<file path="config.mk">
export PLATFORM = ihp-sg13g2
export DESIGN_NAME = pc_predictor
export DESIGN_NICKNAME = d
export VERILOG_FILES = /design/src/rtl/pc_predictor.sv
export SDC_FILE = /design/constraint.sdc
export NUM_CORES = 1
export LEC_CHECK = 0
export BUFFER_PORTS_ARGS = -buffer_cell sg13g2_buf_4
export CORE_MARGIN = 22
export CORE_UTILIZATION = 50
export DETAILED_ROUTE_END_ITERATION = 10
export GPL_ROUTABILITY_DRIVEN = 0
export MAX_ROUTING_LAYER = Metal4
export PLACE_DENSITY_LB_ADDON = 0.2
export SLEW_MARGIN = 15
export SYNTH_ARGS = -nofsm -noshare
export SYNTH_HDL_FRONTEND = slang
export SYNTH_SLANG_ARGS = --single-unit
</file>
<file path="constraint.sdc">
create_clock -name clk -period 3 [get_ports clk]
set_input_delay 0.6 -clock clk [delete_from_list [all_inputs] [get_ports clk]]
set_output_delay 0.6 -clock clk [all_outputs]
set_load 0.05 [all_outputs]
</file>
<file path="src/rtl/pc_predictor.sv">
// Fetch program counter with an internal sequential adder and a
// direct-mapped branch target buffer of 2-bit saturating counters.
module pc_predictor #(
    parameter int unsigned XLEN = 32,
    parameter logic [XLEN-1:0] RESET_PC = '0,
    parameter int unsigned BTB_ENTRIES = 16,
    localparam int unsigned IDX_W = $clog2(BTB_ENTRIES)
) (
    input  logic            clk,
    input  logic            reset,
    input  logic            pc_write,
    input  logic            is_not_cache_stall,
    input  logic            redirect_valid,
    input  logic [XLEN-1:0] redirect_pc,
    input  logic            update_valid,
    input  logic [XLEN-1:0] update_pc,
    input  logic            update_taken,
    input  logic [XLEN-1:0] update_target,
    output logic [XLEN-1:0] current_pc,
    output logic            pred_taken,
    output logic [XLEN-1:0] pred_target
);

    localparam int unsigned TAG_W = XLEN - IDX_W - 2;

    logic [BTB_ENTRIES-1:0] btb_valid;
    logic [1:0]             btb_ctr    [BTB_ENTRIES];
    logic [TAG_W-1:0]       btb_tag    [BTB_ENTRIES];
    logic [XLEN-1:0]        btb_target [BTB_ENTRIES];

    logic             advance;
    logic [IDX_W-1:0] look_idx;
    logic [TAG_W-1:0] look_tag;
    logic             look_hit;
    logic [XLEN-1:0]  pc_plus4;

    logic [IDX_W-1:0] upd_idx;
    logic [TAG_W-1:0] upd_tag;
    logic             upd_hit;
    logic             train;

    // Byte offset bits never select an entry.
    logic unused_lsb;
    assign unused_lsb = ^{current_pc[1:0], update_pc[1:0]};

    assign advance = is_not_cache_stall;
    assign train   = advance && update_valid;

    assign look_idx = current_pc[IDX_W+1:2];
    assign look_tag = current_pc[XLEN-1:IDX_W+2];
    assign look_hit = btb_valid[look_idx] && (btb_tag[look_idx] == look_tag);
    assign pc_plus4 = current_pc + XLEN'(4);

    assign pred_taken  = look_hit && btb_ctr[look_idx][1];
    assign pred_target = pred_taken ? btb_target[look_idx] : pc_plus4;

    assign upd_idx = update_pc[IDX_W+1:2];
    assign upd_tag = update_pc[XLEN-1:IDX_W+2];
    assign upd_hit = btb_valid[upd_idx] && (btb_tag[upd_idx] == upd_tag);

    // A flush from EX wins over the hazard stall but not the cache stall.
    always_ff @(posedge clk) begin
        if (reset) begin
            current_pc <= RESET_PC;
        end else if (advance && redirect_valid) begin
            current_pc <= redirect_pc;
        end else if (advance && pc_write) begin
            current_pc <= pred_target;
        end
    end

    always_ff @(posedge clk) begin
        if (reset) begin
            btb_valid <= '0;
            for (int i = 0; i < BTB_ENTRIES; i++) begin
                btb_ctr[i] <= 2'b01;
            end
        end else if (train) begin
            if (upd_hit) begin
                if (update_taken && btb_ctr[upd_idx] != 2'b11) begin
                    btb_ctr[upd_idx] <= btb_ctr[upd_idx] + 2'd1;
                end else if (!update_taken && btb_ctr[upd_idx] != 2'b00) begin
                    btb_ctr[upd_idx] <= btb_ctr[upd_idx] - 2'd1;
                end
            end else if (update_taken) begin
                btb_valid[upd_idx] <= 1'b1;
                btb_ctr[upd_idx]   <= 2'b10;
            end
        end
    end

    // Tags and targets need no reset; the valid bits qualify them.
    always_ff @(posedge clk) begin
        if (!reset && train && update_taken) begin
            btb_target[upd_idx] <= update_target;
            if (!upd_hit) begin
                btb_tag[upd_idx] <= upd_tag;
            end
        end
    end

endmodule

</file>
==> metrics, run 1 <==
failing checks=max-fanout violations, negative setup slack; Final Hold Violating Endpoints=0; Syn Area/Cell=25.4 µm²; final setup margin=-329 ps; CTS Buf Count=176; die area=233,000 µm²; largest area contributor in the netlist=dfrbpq_1; Die Y=483 µm; core area=191,000 µm²; status=finished with violations; WS Path Type=reg -> out; CTS HTree Levels=5; Mapped Cells=3,791; synth top area cells=dfrbpq_1, mux2_1, mux4_1, buf_1, nor2_1; post-synthesis cell area=96,300 µm²; Syn-to-layout area delta=24.9%; Clock Path Buffers=4; type of the worst min-delay path=reg -> reg; Max FO, Critical Path=8; WP data required=2400 ps; antenna cell count=0; VDD IR max=11.0 mV; largest net degree at the start of global routing=17; Die W=483 µm; Achievable Freq=300 MHz; RSZ-0062 raised after global routing=yes; CP arrival=2730 ps; max-fanout violation count=1; pins over their slew limit=0; TritonRoute pass-1 iters=5; Hold-fix buffers, CTS=0; vias in the first global route=37,000; Final period util=111%; Worst Tran Pin Value=511 ps; pre-CTS setup slack=-261 ps; Worst setup EP type=output port; area share of the largest cell type after synthesis=51.5%; Slew HR=79.6%; port buffer count=165; final setup fails=33; Synth cell types=36; Synth warnings=1; register area share after synthesis=51.5%; CTS tree=built; clk_skew=24.6 ps; clock transition at the registers of the reported paths=20 ps; flops & latches, synth=1,012; vias after detailed routing=34,000; dpl cells=5,267; max cap viols=0; dominant synthesized flop cell=dfrbpq_1; share of cells above drive strength 1=13.8%; post-DR wirelength/cell=38.7 µm; Worst-Skew Late Latency=430 ps; drt via density=6.19; first-pass GRT wire length=308,000 µm; Congestion Overflow GR=0; most instantiated library cell after synthesis=mux2_1; hpwl dp=163,000 µm; antenna violations before repair=0; Final min period=3330 ps; I/O pin cnt=168; Layout Cells excl Fill=5,493; clock root buffer master=buf_16; final WL=212,000 µm; total power per unit cell area=305 nW/µm²; overall routing resource usage=15.9%; Leakage=5.38 µW; Tap Cells=0; Commonest cells post-synth=mux2_1, dfrbpq_1, mux4_1, buf_1, nor2_1; clock sink count=1,012; Rows=115; critical path launch point type=flop; 1st-iter DRT viols=1,717; Routed Antenna Nets=0; Starting Density=50.5%; fin nets=5,596; DRC Markers=0
-- placed cells by master, fill, tap and decap left out, types with 13 or more instances in the layout --
| master | instances |
|---|---|
| a21oi_1 | 42 |
| a221oi_1 | 13 |
| a22oi_1 | 16 |
| and2_1 | 26 |
| and3_1 | 23 |
| buf_1 | 417 |
| buf_16 | 220 |
| buf_2 | 116 |
| buf_4 | 214 |
| buf_8 | 166 |
| dfrbpq_1 | 1008 |
| inv_1 | 30 |
| mux2_1 | 1152 |
| mux4_1 | 350 |
| nand2_1 | 60 |
| nand2b_1 | 75 |
| nand3_1 | 32 |
| nand4_1 | 30 |
| nor2_1 | 182 |
| nor2b_1 | 29 |
| nor3_1 | 17 |
| nor4_1 | 37 |
| o21ai_1 | 54 |
| or2_1 | 25 |
| tiehi | 1012 |
| xnor2_1 | 55 |
| xor2_1 | 31 |
-- flip-flops by register name (all words and copies together), names as in the netlist, named ones only --
| register | flops |
|---|---|
| btb_tag | 416 |
| btb_valid | 16 |
| btb_target | 512 |
| current_pc | 32 |
| btb_ctr | 32 |
-- power breakdown --
part	internal [µW]	switching [µW]
Sequential	19700	480
Combinational	2100	1560
Clock	8590	4320
-- worst paths after layout --
path                             start  slack [ps]                         end  cells past startpoint
max                               flop        -330              pred_target[1]                     15
min          btb_valid[3]$_SDFFE_PP0P_         310   btb_valid[3]$_SDFFE_PP0P_                      2
max reg2reg                       flop         350  current_pc[3]$_SDFFE_PP0P_                     17
min reg2reg  btb_valid[3]$_SDFFE_PP0P_         310   btb_valid[3]$_SDFFE_PP0P_                      2
-- cells by family (layout without fill, tap and decap cells) --
family / after synthesis / count (layout) / synth area share (%)
AO/OA/AOI/OAI: 128 / 128 / 1.31
XOR/XNOR: 86 / 86 / 1.30
buffers and inverters: 482 / 1173 / 4.93
flip-flops: 1012 / 1012 / 51.5
multiplexers: 1514 / 1514 / 35.8
other: 1 / 1012 / 0.00753
AND/OR/NAND/NOR: 568 / 568 / 5.22
-- through the flow --
| step | util, % | TNS (ps) | area [µm²] | power, µW | hold WS [ps] |
|---|---|---|---|---|---|
| floorplan | - | 0 | 104000 | 22600 | 284 |
| global placement | 58.2 | -89410 | 111000 | 23700 | 297 |
| detailed placement | 58.2 | -76030 | 111000 | 23800 | 302 |
| CTS | 62.9 | -12230 | 120000 | 36700 | 231 |
| global route | 63.1 | -16960 | 120000 | 37600 | 248 |
| finish | 63.1 | -9440 | 120000 | 36700 | 310 |
-- metal layers --
layer   vias up  wire (µm)  track usage, %
Metal1    17500          -               -
Metal2    16000     107000            26.7
Metal3      542     101000            20.0
Metal4        0       3810          0.0904
Metal5        -          0               -
-- cell type report --
| cell class | instances | area [µm²] |
|---|---|---|
| clock buffer | 177 | 8030 |
| clock inverter | 1 | 10.9 |
| fill | 8654 | 70400 |
| inverter | 39 | 229 |
| multi-input combinational | 2296 | 42100 |
| sequential | 1012 | 49600 |
| tie | 1012 | 7340 |
| timing repair buffer | 956 | 13100 |
-- timing repair --
item | 4_1_cts | 5_1_grt
setup endpoints to repair | 33 | 33
gates resized for setup | 102 | 19
setup buffers | 27 | 29
pin swaps | 17 | 18
-- worst max-delay path, stage by stage, from the launching register on --
cell	delay (ps)
dfrbpq_2	250
buf_16	120
buf_16	80
buf_4	80
mux4_1	190
or2_1	70
nand3_1	290
xor2_1	210
nand4_1	170
nor3_2	130
nand3_1	140
buf_8	130
buf_16	90
buf_16	80
mux2_1	160
buf_8	100
Note: power is estimated with default switching activity, not from simulation.
==> run 2: changes to the inputs <==
TNS_END_PERCENT = 50   (was not set)
==> run 2 against run 1 <==
The run still ends with max-fanout violations, negative setup slack unresolved. Utilization is essentially flat. Critical path depth unchanged. Global-route usage about the same. Via count about the same. Sequential power about the same. Clock power about the same. First-iteration DRC count fell by 2.4%.
==> metrics, run 2 (synthesized netlist as in run 1, its figures left out) <==
status=finished with violations (unchanged); failing checks=max-fanout violations, negative setup slack (unchanged); Die Y=483 µm (unchanged); Clock Path Buffers=4 (unchanged); CTS HTree Levels=5 (unchanged); hold path start=btb_valid[3]$_SDFFE_PP0P_ (unchanged); r2r setup slk=340 ps (was 350 ps); hpwl dp=163,000 µm (unchanged); max-fanout violation count=1 (unchanged); Leakage=5.38 µW (about the same); worst reg2reg path depth=17 (unchanged); Slew HR=79.6% (about the same); clk_skew=23.8 ps (was 24.6 ps); Achievable Freq=300 MHz (about the same); P_sw=6360 µW (about the same); critical path launch point type=flop (unchanged); post-DR wirelength/cell=38.7 µm (about the same); commonest non-fill, non-tap cell in the layout=mux2_1 (unchanged); 1st-iter DRT viols=1,676 (was 1,717); Starting Density=50.5% (unchanged); Worst Tran Pin Value=511 ps (about the same); Final Hold Violating Endpoints=0 (unchanged); Final min period=3340 ps (was 3330 ps); I/O pin cnt=168 (unchanged); Routed Antenna Nets=0 (unchanged); CP arrival=2740 ps (was 2730 ps); Congestion Overflow GR=0 (unchanged); CTS Buf Count=176 (unchanged); Routed Metal2 length=106,000 µm (was 107,000 µm); pre-CTS setup slack=-261 ps (unchanged); CTS tree=built (unchanged); core area=191,000 µm² (unchanged); Worst setup EP type=output port (unchanged); final setup fails=33 (unchanged); RSZ-0062 raised after global routing=yes (unchanged); largest net degree at the start of global routing=17 (unchanged); clock transition at the registers of the reported paths=20 ps (about the same); Max FO, Critical Path=8 (unchanged); vias after detailed routing=34,000 (about the same); pins over their slew limit=0 (unchanged); share of cells above drive strength 1=13.7% (was 13.8%); TritonRoute pass-1 iters=5 (unchanged); share of power burned in the clock network=35.2% (about the same); Rows=115 (unchanged); total power per unit cell area=305 nW/µm² (about the same); die area=233,000 µm² (unchanged); antenna violations before repair=0 (unchanged); R2R Path End=current_pc[3]$_SDFFE_PP0P_ (unchanged); Most flops, register=btb_target (unchanged); Die W=483 µm (unchanged); max cap viols=0 (unchanged); antenna cell count=0 (unchanged); WS Path Type=reg -> out (unchanged); Sw Ratio=17.3% (about the same); Hold-fix buffers, CTS=0 (unchanged); port buffer count=165 (unchanged); vias in the first global route=36,900 (was 37,000); Comb pwr share=10.0% (about the same); internal power=30,400 µW (about the same); Metal4 routed WL=4660 µm (was 3810 µm); DRC Markers=0 (unchanged); Final period util=111% (about the same); Largest register FFs=512 (unchanged); overall routing resource usage=15.9% (about the same); Sequential Power Share=54.9% (was 54.8%); Hold Path Stages=2 (unchanged); clock root buffer master=buf_16 (unchanged); drt via density=6.20 (was 6.19); Largest regs=btb_target x512, btb_tag x416 (unchanged); WHS Endpoint=btb_valid[3]$_SDFFE_PP0P_ (unchanged); fill count=8,650 (was 8,654); first-pass GRT wire length=307,000 µm (was 308,000 µm); Final Core Density=63.1% (about the same); VDD IR max=10.9 mV (was 11.0 mV); wire length on Metal3=101,000 µm (about the same); fin nets=5,591 (was 5,596); WP data required=2400 ps (about the same); final setup margin=-338 ps (was -329 ps); Syn-to-layout area delta=24.8% (was 24.9%); type of the worst min-delay path=reg -> reg (unchanged); most frequent cells in the layout=mux2_1, tiehi, dfrbpq_1 (unchanged); Worst-Skew Late Latency=430 ps (about the same); final WL=212,000 µm (about the same); clock sink count=1,012 (unchanged); Tap Cells=0 (unchanged)
[run 2: through the flow]
stage / std cells / power, µW / hold WS (ps) / area, µm² / TNS, ps
final: 5488 / 36700 / 310 / 120000 / -9860
after global routing: 5488 / 37600 / 248 / 120000 / -17150
after CTS: 5469 / 36700 / 231 / 120000 / -12240
after detailed placement: 5267 / 23800 / 302 / 111000 / -76030
after global placement: 5267 / 23700 / 297 / 111000 / -89410
after floorplan: 4802 / 22600 / 284 / 104000 / 0
[run 2: how the worst max path moves through the flow]
stage                                          start                         to  slack (ps)  cells after the start
after floorplan           current_pc[3]$_SDFFE_PP0P_            pred_target[30]          60                     15
after global placement                  update_pc[3]  btb_tag[12][25]$_DFFE_PP_        -300                     18
after detailed placement                update_pc[3]  btb_tag[12][25]$_DFFE_PP_        -260                     17
after CTS                                       flop             pred_target[1]        -420                     16
after global routing                            flop             pred_target[1]        -560                     17
final                                           flop             pred_target[1]        -340                     15
[run 2: power groups by stage]
stage / clock network [µW] / registers, µW / logic [µW]
2_1_floorplan: 0 / 20100 / 2530
3_3_place_gp: 0 / 20300 / 3460
3_5_place_dp: 0 / 20300 / 3490
4_1_cts: 12900 / 20100 / 3590
5_1_grt: 13400 / 20200 / 3890
6_report: 12900 / 20100 / 3660
[run 2: per-layer routing]
metal	share of wire, %	GRT usage, %	vias up
Metal1	-	-	17500
Metal3	48	20.0	608
Metal4	2.2	0.0904	0
Metal5	0	-	-
Metal2	50	26.7	15900
[run 2: final cells by class]
cell class / count / area, µm² / area share [%]
Sequential cell: 1012 / 49600 / 41.2
Multi-Input combinational cell: 2296 / 42100 / 35.0
Timing Repair Buffer: 951 / 13000 / 10.8
Clock buffer: 177 / 8030 / 6.68
Tie cell: 1012 / 7340 / 6.11
Inverter: 39 / 229 / 0.190
Clock inverter: 1 / 10.9 / 0.00905
[run 2: critical path, cell delays in order, from the launching register on]
cell and delay, ps:
dfrbpq_2 270, buf_16 130, buf_16 80, buf_8 80, buf_4 120, mux4_1 230, mux4_1 310, xnor2_1 190
nand2_1 120, nor3_2 90, nand3_1 120, buf_8 130, buf_16 90, buf_16 80, mux2_1 160, buf_8 110
[run 2: repair_timing]
action,4_1_cts,5_1_grt
pin swaps,17,17
setup buffers,24,19
gates resized for setup,102,14
endpoints found under the setup margin,33,33
==> run 3: changes to the inputs <==
ABC_AREA = 1   (was not set)
==> run 3 against run 2 <==
The run still ends with max-fanout violations, negative setup slack unresolved. Power decreased by 1.5%. Critical path depth increased by 23. Non-clock buffer count increased by 435. Combinational power decreased by 15%. Worst setup slack got worse by 300 ps. Die area decreased by 1.6%. Synthesized cell count increased by 68%. Largest cell class unchanged. Routed wire length increased by 17%. First-iteration DRC count increased by 120%. Clock power about the same. Largest power group unchanged.
==> metrics, run 3 <==
status=finished with violations (unchanged); failing checks=max-fanout violations, negative setup slack (unchanged); Syn-to-layout area delta=29.2% (was 24.8%); Final period util=121% (was 111%); post-synthesis cell area=94,600 µm² (was 96,300 µm²); GRT busiest layer=Metal2 (unchanged); Largest regs=btb_target x512, btb_tag x416 (unchanged); I/O pin cnt=168 (unchanged); most frequent cells in the layout=o21ai_1, nand2_1, tiehi (was mux2_1, tiehi, dfrbpq_1); hpwl dp=191,000 µm (was 163,000 µm); first-pass GRT wire length=366,000 µm (was 307,000 µm); post-DR wirelength/cell=29.7 µm (was 38.7 µm); RSZ-0062 raised after global routing=yes (unchanged); clock transition at the registers of the reported paths=30 ps (was 20 ps); Mapped Cells=6,382 (was 3,791); Commonest cells post-synth=o21ai_1, nand2_1, dfrbpq_1, a21oi_1, nand3_1 (was mux2_1, dfrbpq_1, mux4_1, buf_1, nor2_1); Starting Density=50.5% (about the same); share of cells above drive strength 1=10.5% (was 13.7%); Metal4 usage=1.99% (was 0.0904%); final setup margin=-643 ps (was -338 ps); vias in the first global route=49,600 (was 36,900); dpl cells=8,107 (was 5,267); type of the worst min-delay path=reg -> reg (unchanged); Routed Metal2 length=121,000 µm (was 106,000 µm); CTS tree=built (unchanged); Congestion Overflow GR=0 (unchanged); Rows=114 (was 115); synth top area cells=dfrbpq_1, o21ai_1, nand2_1, a21oi_1, nand3_1 (was dfrbpq_1, mux2_1, mux4_1, buf_1, nor2_1); clock root buffer master=buf_16 (unchanged); overall routing resource usage=18.8% (was 15.9%); fin area=122,000 µm² (was 120,000 µm²); placed cell area=112,000 µm² (was 111,000 µm²); Final Hold Violating Endpoints=0 (unchanged); pins over their slew limit=0 (unchanged); 1st-iter DRT viols=3,631 (was 1,676); GR Metal3 Demand/Resource=21.2% (was 20.0%); Metal2 Use GR=32.5% (was 26.7%); Slew HR=82.5% (was 79.6%); CTS HTree Levels=5 (unchanged); Leakage=4.88 µW (was 5.38 µW); Slowest-stage cell, CP=dfrbpq_2 (was mux4_1); Tap Cells=0 (unchanged); hold path start=btb_target[10][9]$_DFFE_PP_ (was btb_valid[3]$_SDFFE_PP0P_); core area=187,000 µm² (was 191,000 µm²); Die W=479 µm (was 483 µm); Worst-Skew Late Latency=410 ps (was 430 ps); Hold Path Stages=2 (unchanged); flops & latches, synth=1,012 (unchanged); critical path launch point type=flop (unchanged); most instantiated library cell after synthesis=o21ai_1 (was mux2_1); CP arrival=3930 ps (was 2740 ps); Syn Area/Cell=14.8 µm² (was 25.4 µm²); Layout Cells excl Fill=8,369 (was 5,488); Die Y=479 µm (was 483 µm); Worst Tran Pin Value=439 ps (was 511 ps); max cap viols=0 (unchanged); Final Core Density=65.2% (was 63.1%); area share of the largest cell type after synthesis=52.4% (was 51.5%); register area share after synthesis=52.4% (was 51.5%); clk_skew=9.15 ps (was 23.8 ps); clock sink count=1,012 (unchanged); total power per unit cell area=296 nW/µm² (was 305 nW/µm²); Final min period=3640 ps (was 3340 ps); CTS Buf Count=176 (unchanged); VDD IR max=7.50 mV (was 10.9 mV); WP data required=3280 ps (was 2400 ps); fill count=9,293 (was 8,650); max-fanout violation count=2 (was 1); Routed Antenna Nets=0 (unchanged); fin nets=8,465 (was 5,591); DRC Markers=0 (unchanged); drt via density=6.15 (was 6.20); Synth warnings=1 (unchanged); antenna violations before repair=2 (was 0); largest net degree at the start of global routing=17 (unchanged); wire length on Metal3=106,000 µm (was 101,000 µm); die area=230,000 µm² (was 233,000 µm²); WS Path Type=reg -> reg (was reg -> out); Crit path top cell by count=buf_1 (was buf_16); Clock Path Buffers=4 (unchanged); Largest stage delay, worst path=200 ps (was 310 ps); worst reg2reg path depth=38 (was 17); Synth cell types=32 (was 36); final setup fails=38 (was 33); Max FO, Critical Path=8 (unchanged); vias after detailed routing=51,500 (was 34,000); TritonRoute pass-1 iters=7 (was 5); Achievable Freq=274 MHz (was 300 MHz); final WL=249,000 µm (was 212,000 µm); Most flops, register=btb_target (unchanged); largest area contributor in the netlist=dfrbpq_1 (unchanged); commonest non-fill, non-tap cell in the layout=o21ai_1 (was mux2_1); Power Total=36,200 µW (was 36,700 µW); Worst setup EP type=flop (was output port); Largest register FFs=512 (unchanged); port buffer count=165 (unchanged); Metal4 routed WL=21,800 µm (was 4660 µm); dominant synthesized flop cell=dfrbpq_1 (unchanged)
run 3: cell types whose count changed after synthesis, moves of 66 or more:
cell and change:
inv_1 +364, mux4_1 -350, buf_4 -66, nand2b_1 +97, a22oi_1 +265, o21ai_1 +1235
nand2_1 +1216, a21oi_1 +452, nand3_1 +455, buf_2 +88, mux2_1 -1146, buf_1 +163
run 3: report_power, final:
group | switching (µW) | internal, µW | total [µW]
combinational | 1870 | 1240 | 3120
clock | 4340 | 8590 | 12900
sequential | 472 | 19700 | 20100
run 3: layer usage:
| metal | vias to the layer above | share of wire, % |
|---|---|---|
| Metal5 | - | 0 |
| Metal4 | 0 | 8.8 |
| Metal3 | 2413 | 43 |
| Metal2 | 23700 | 48 |
| Metal1 | 25400 | - |
run 3: critical path: cells and delay by family, from the launching register on:
kind                      cells  cell delay [ps]
xor gates and xnor gates      1              160
and+or+nand+nor               9              990
AOI/OAI and AO/OA             5              290
DFF                           1              200
buffers and inverters        23             1880
run 3: final cells by class:
type | instances | area (µm²) | share of cell area (%)
Clock inverter | 1 | 10.9 | 0.00890
Antenna cell | 7 | 38.1 | 0.0312
Tie cell | 1012 | 7340 | 6.01
Sequential cell | 1012 | 49600 | 40.6
Clock buffer | 177 | 8030 | 6.57
Multi-Input combinational cell | 4373 | 38500 | 31.5
Inverter | 401 | 2200 | 1.80
Timing Repair Buffer | 1386 | 16600 | 13.5
run 3: stage by stage:
stage | setup slack, ps | hold WS [ps] | TNS, ps
6_report | -643 | 283 | -11620
5_1_grt | -831 | 278 | -20720
4_1_cts | -356 | 274 | -10120
3_5_place_dp | -592 | 278 | -210770
3_3_place_gp | -465 | 275 | -171580
2_1_floorplan | 61.9 | 266 | 0
run 3: path summary, 6_finish.rpt:
check	slack, ps	endpoint
min	280	btb_target[10][9]$_DFFE_PP_
max reg2reg	-640	current_pc[31]$_SDFFE_PP0P_
max	-640	current_pc[31]$_SDFFE_PP0P_
min reg2reg	280	btb_target[10][9]$_DFFE_PP_
run 3: timing repair:
item,in CTS,in global routing
resized for setup,126,61
setup endpoints to repair,234,469
hold buffers,0,0
pin swaps,39,29
setup buffers,62,34
cloned,0,0
run 3: cells by family (layout without fill, tap and decap cells):
family	Yosys count	in the layout	share of synthesized area, %
AND/OR/NAND/NOR	2251	2251	19.1
AO/OA/AOI/OAI	2077	2077	20.5
flip-flops	1012	1012	52.4
buffers and inverters	996	1965	7.29
XOR/XNOR	28	28	0.429
multiplexers	17	17	0.326
other	1	1019	0.00767
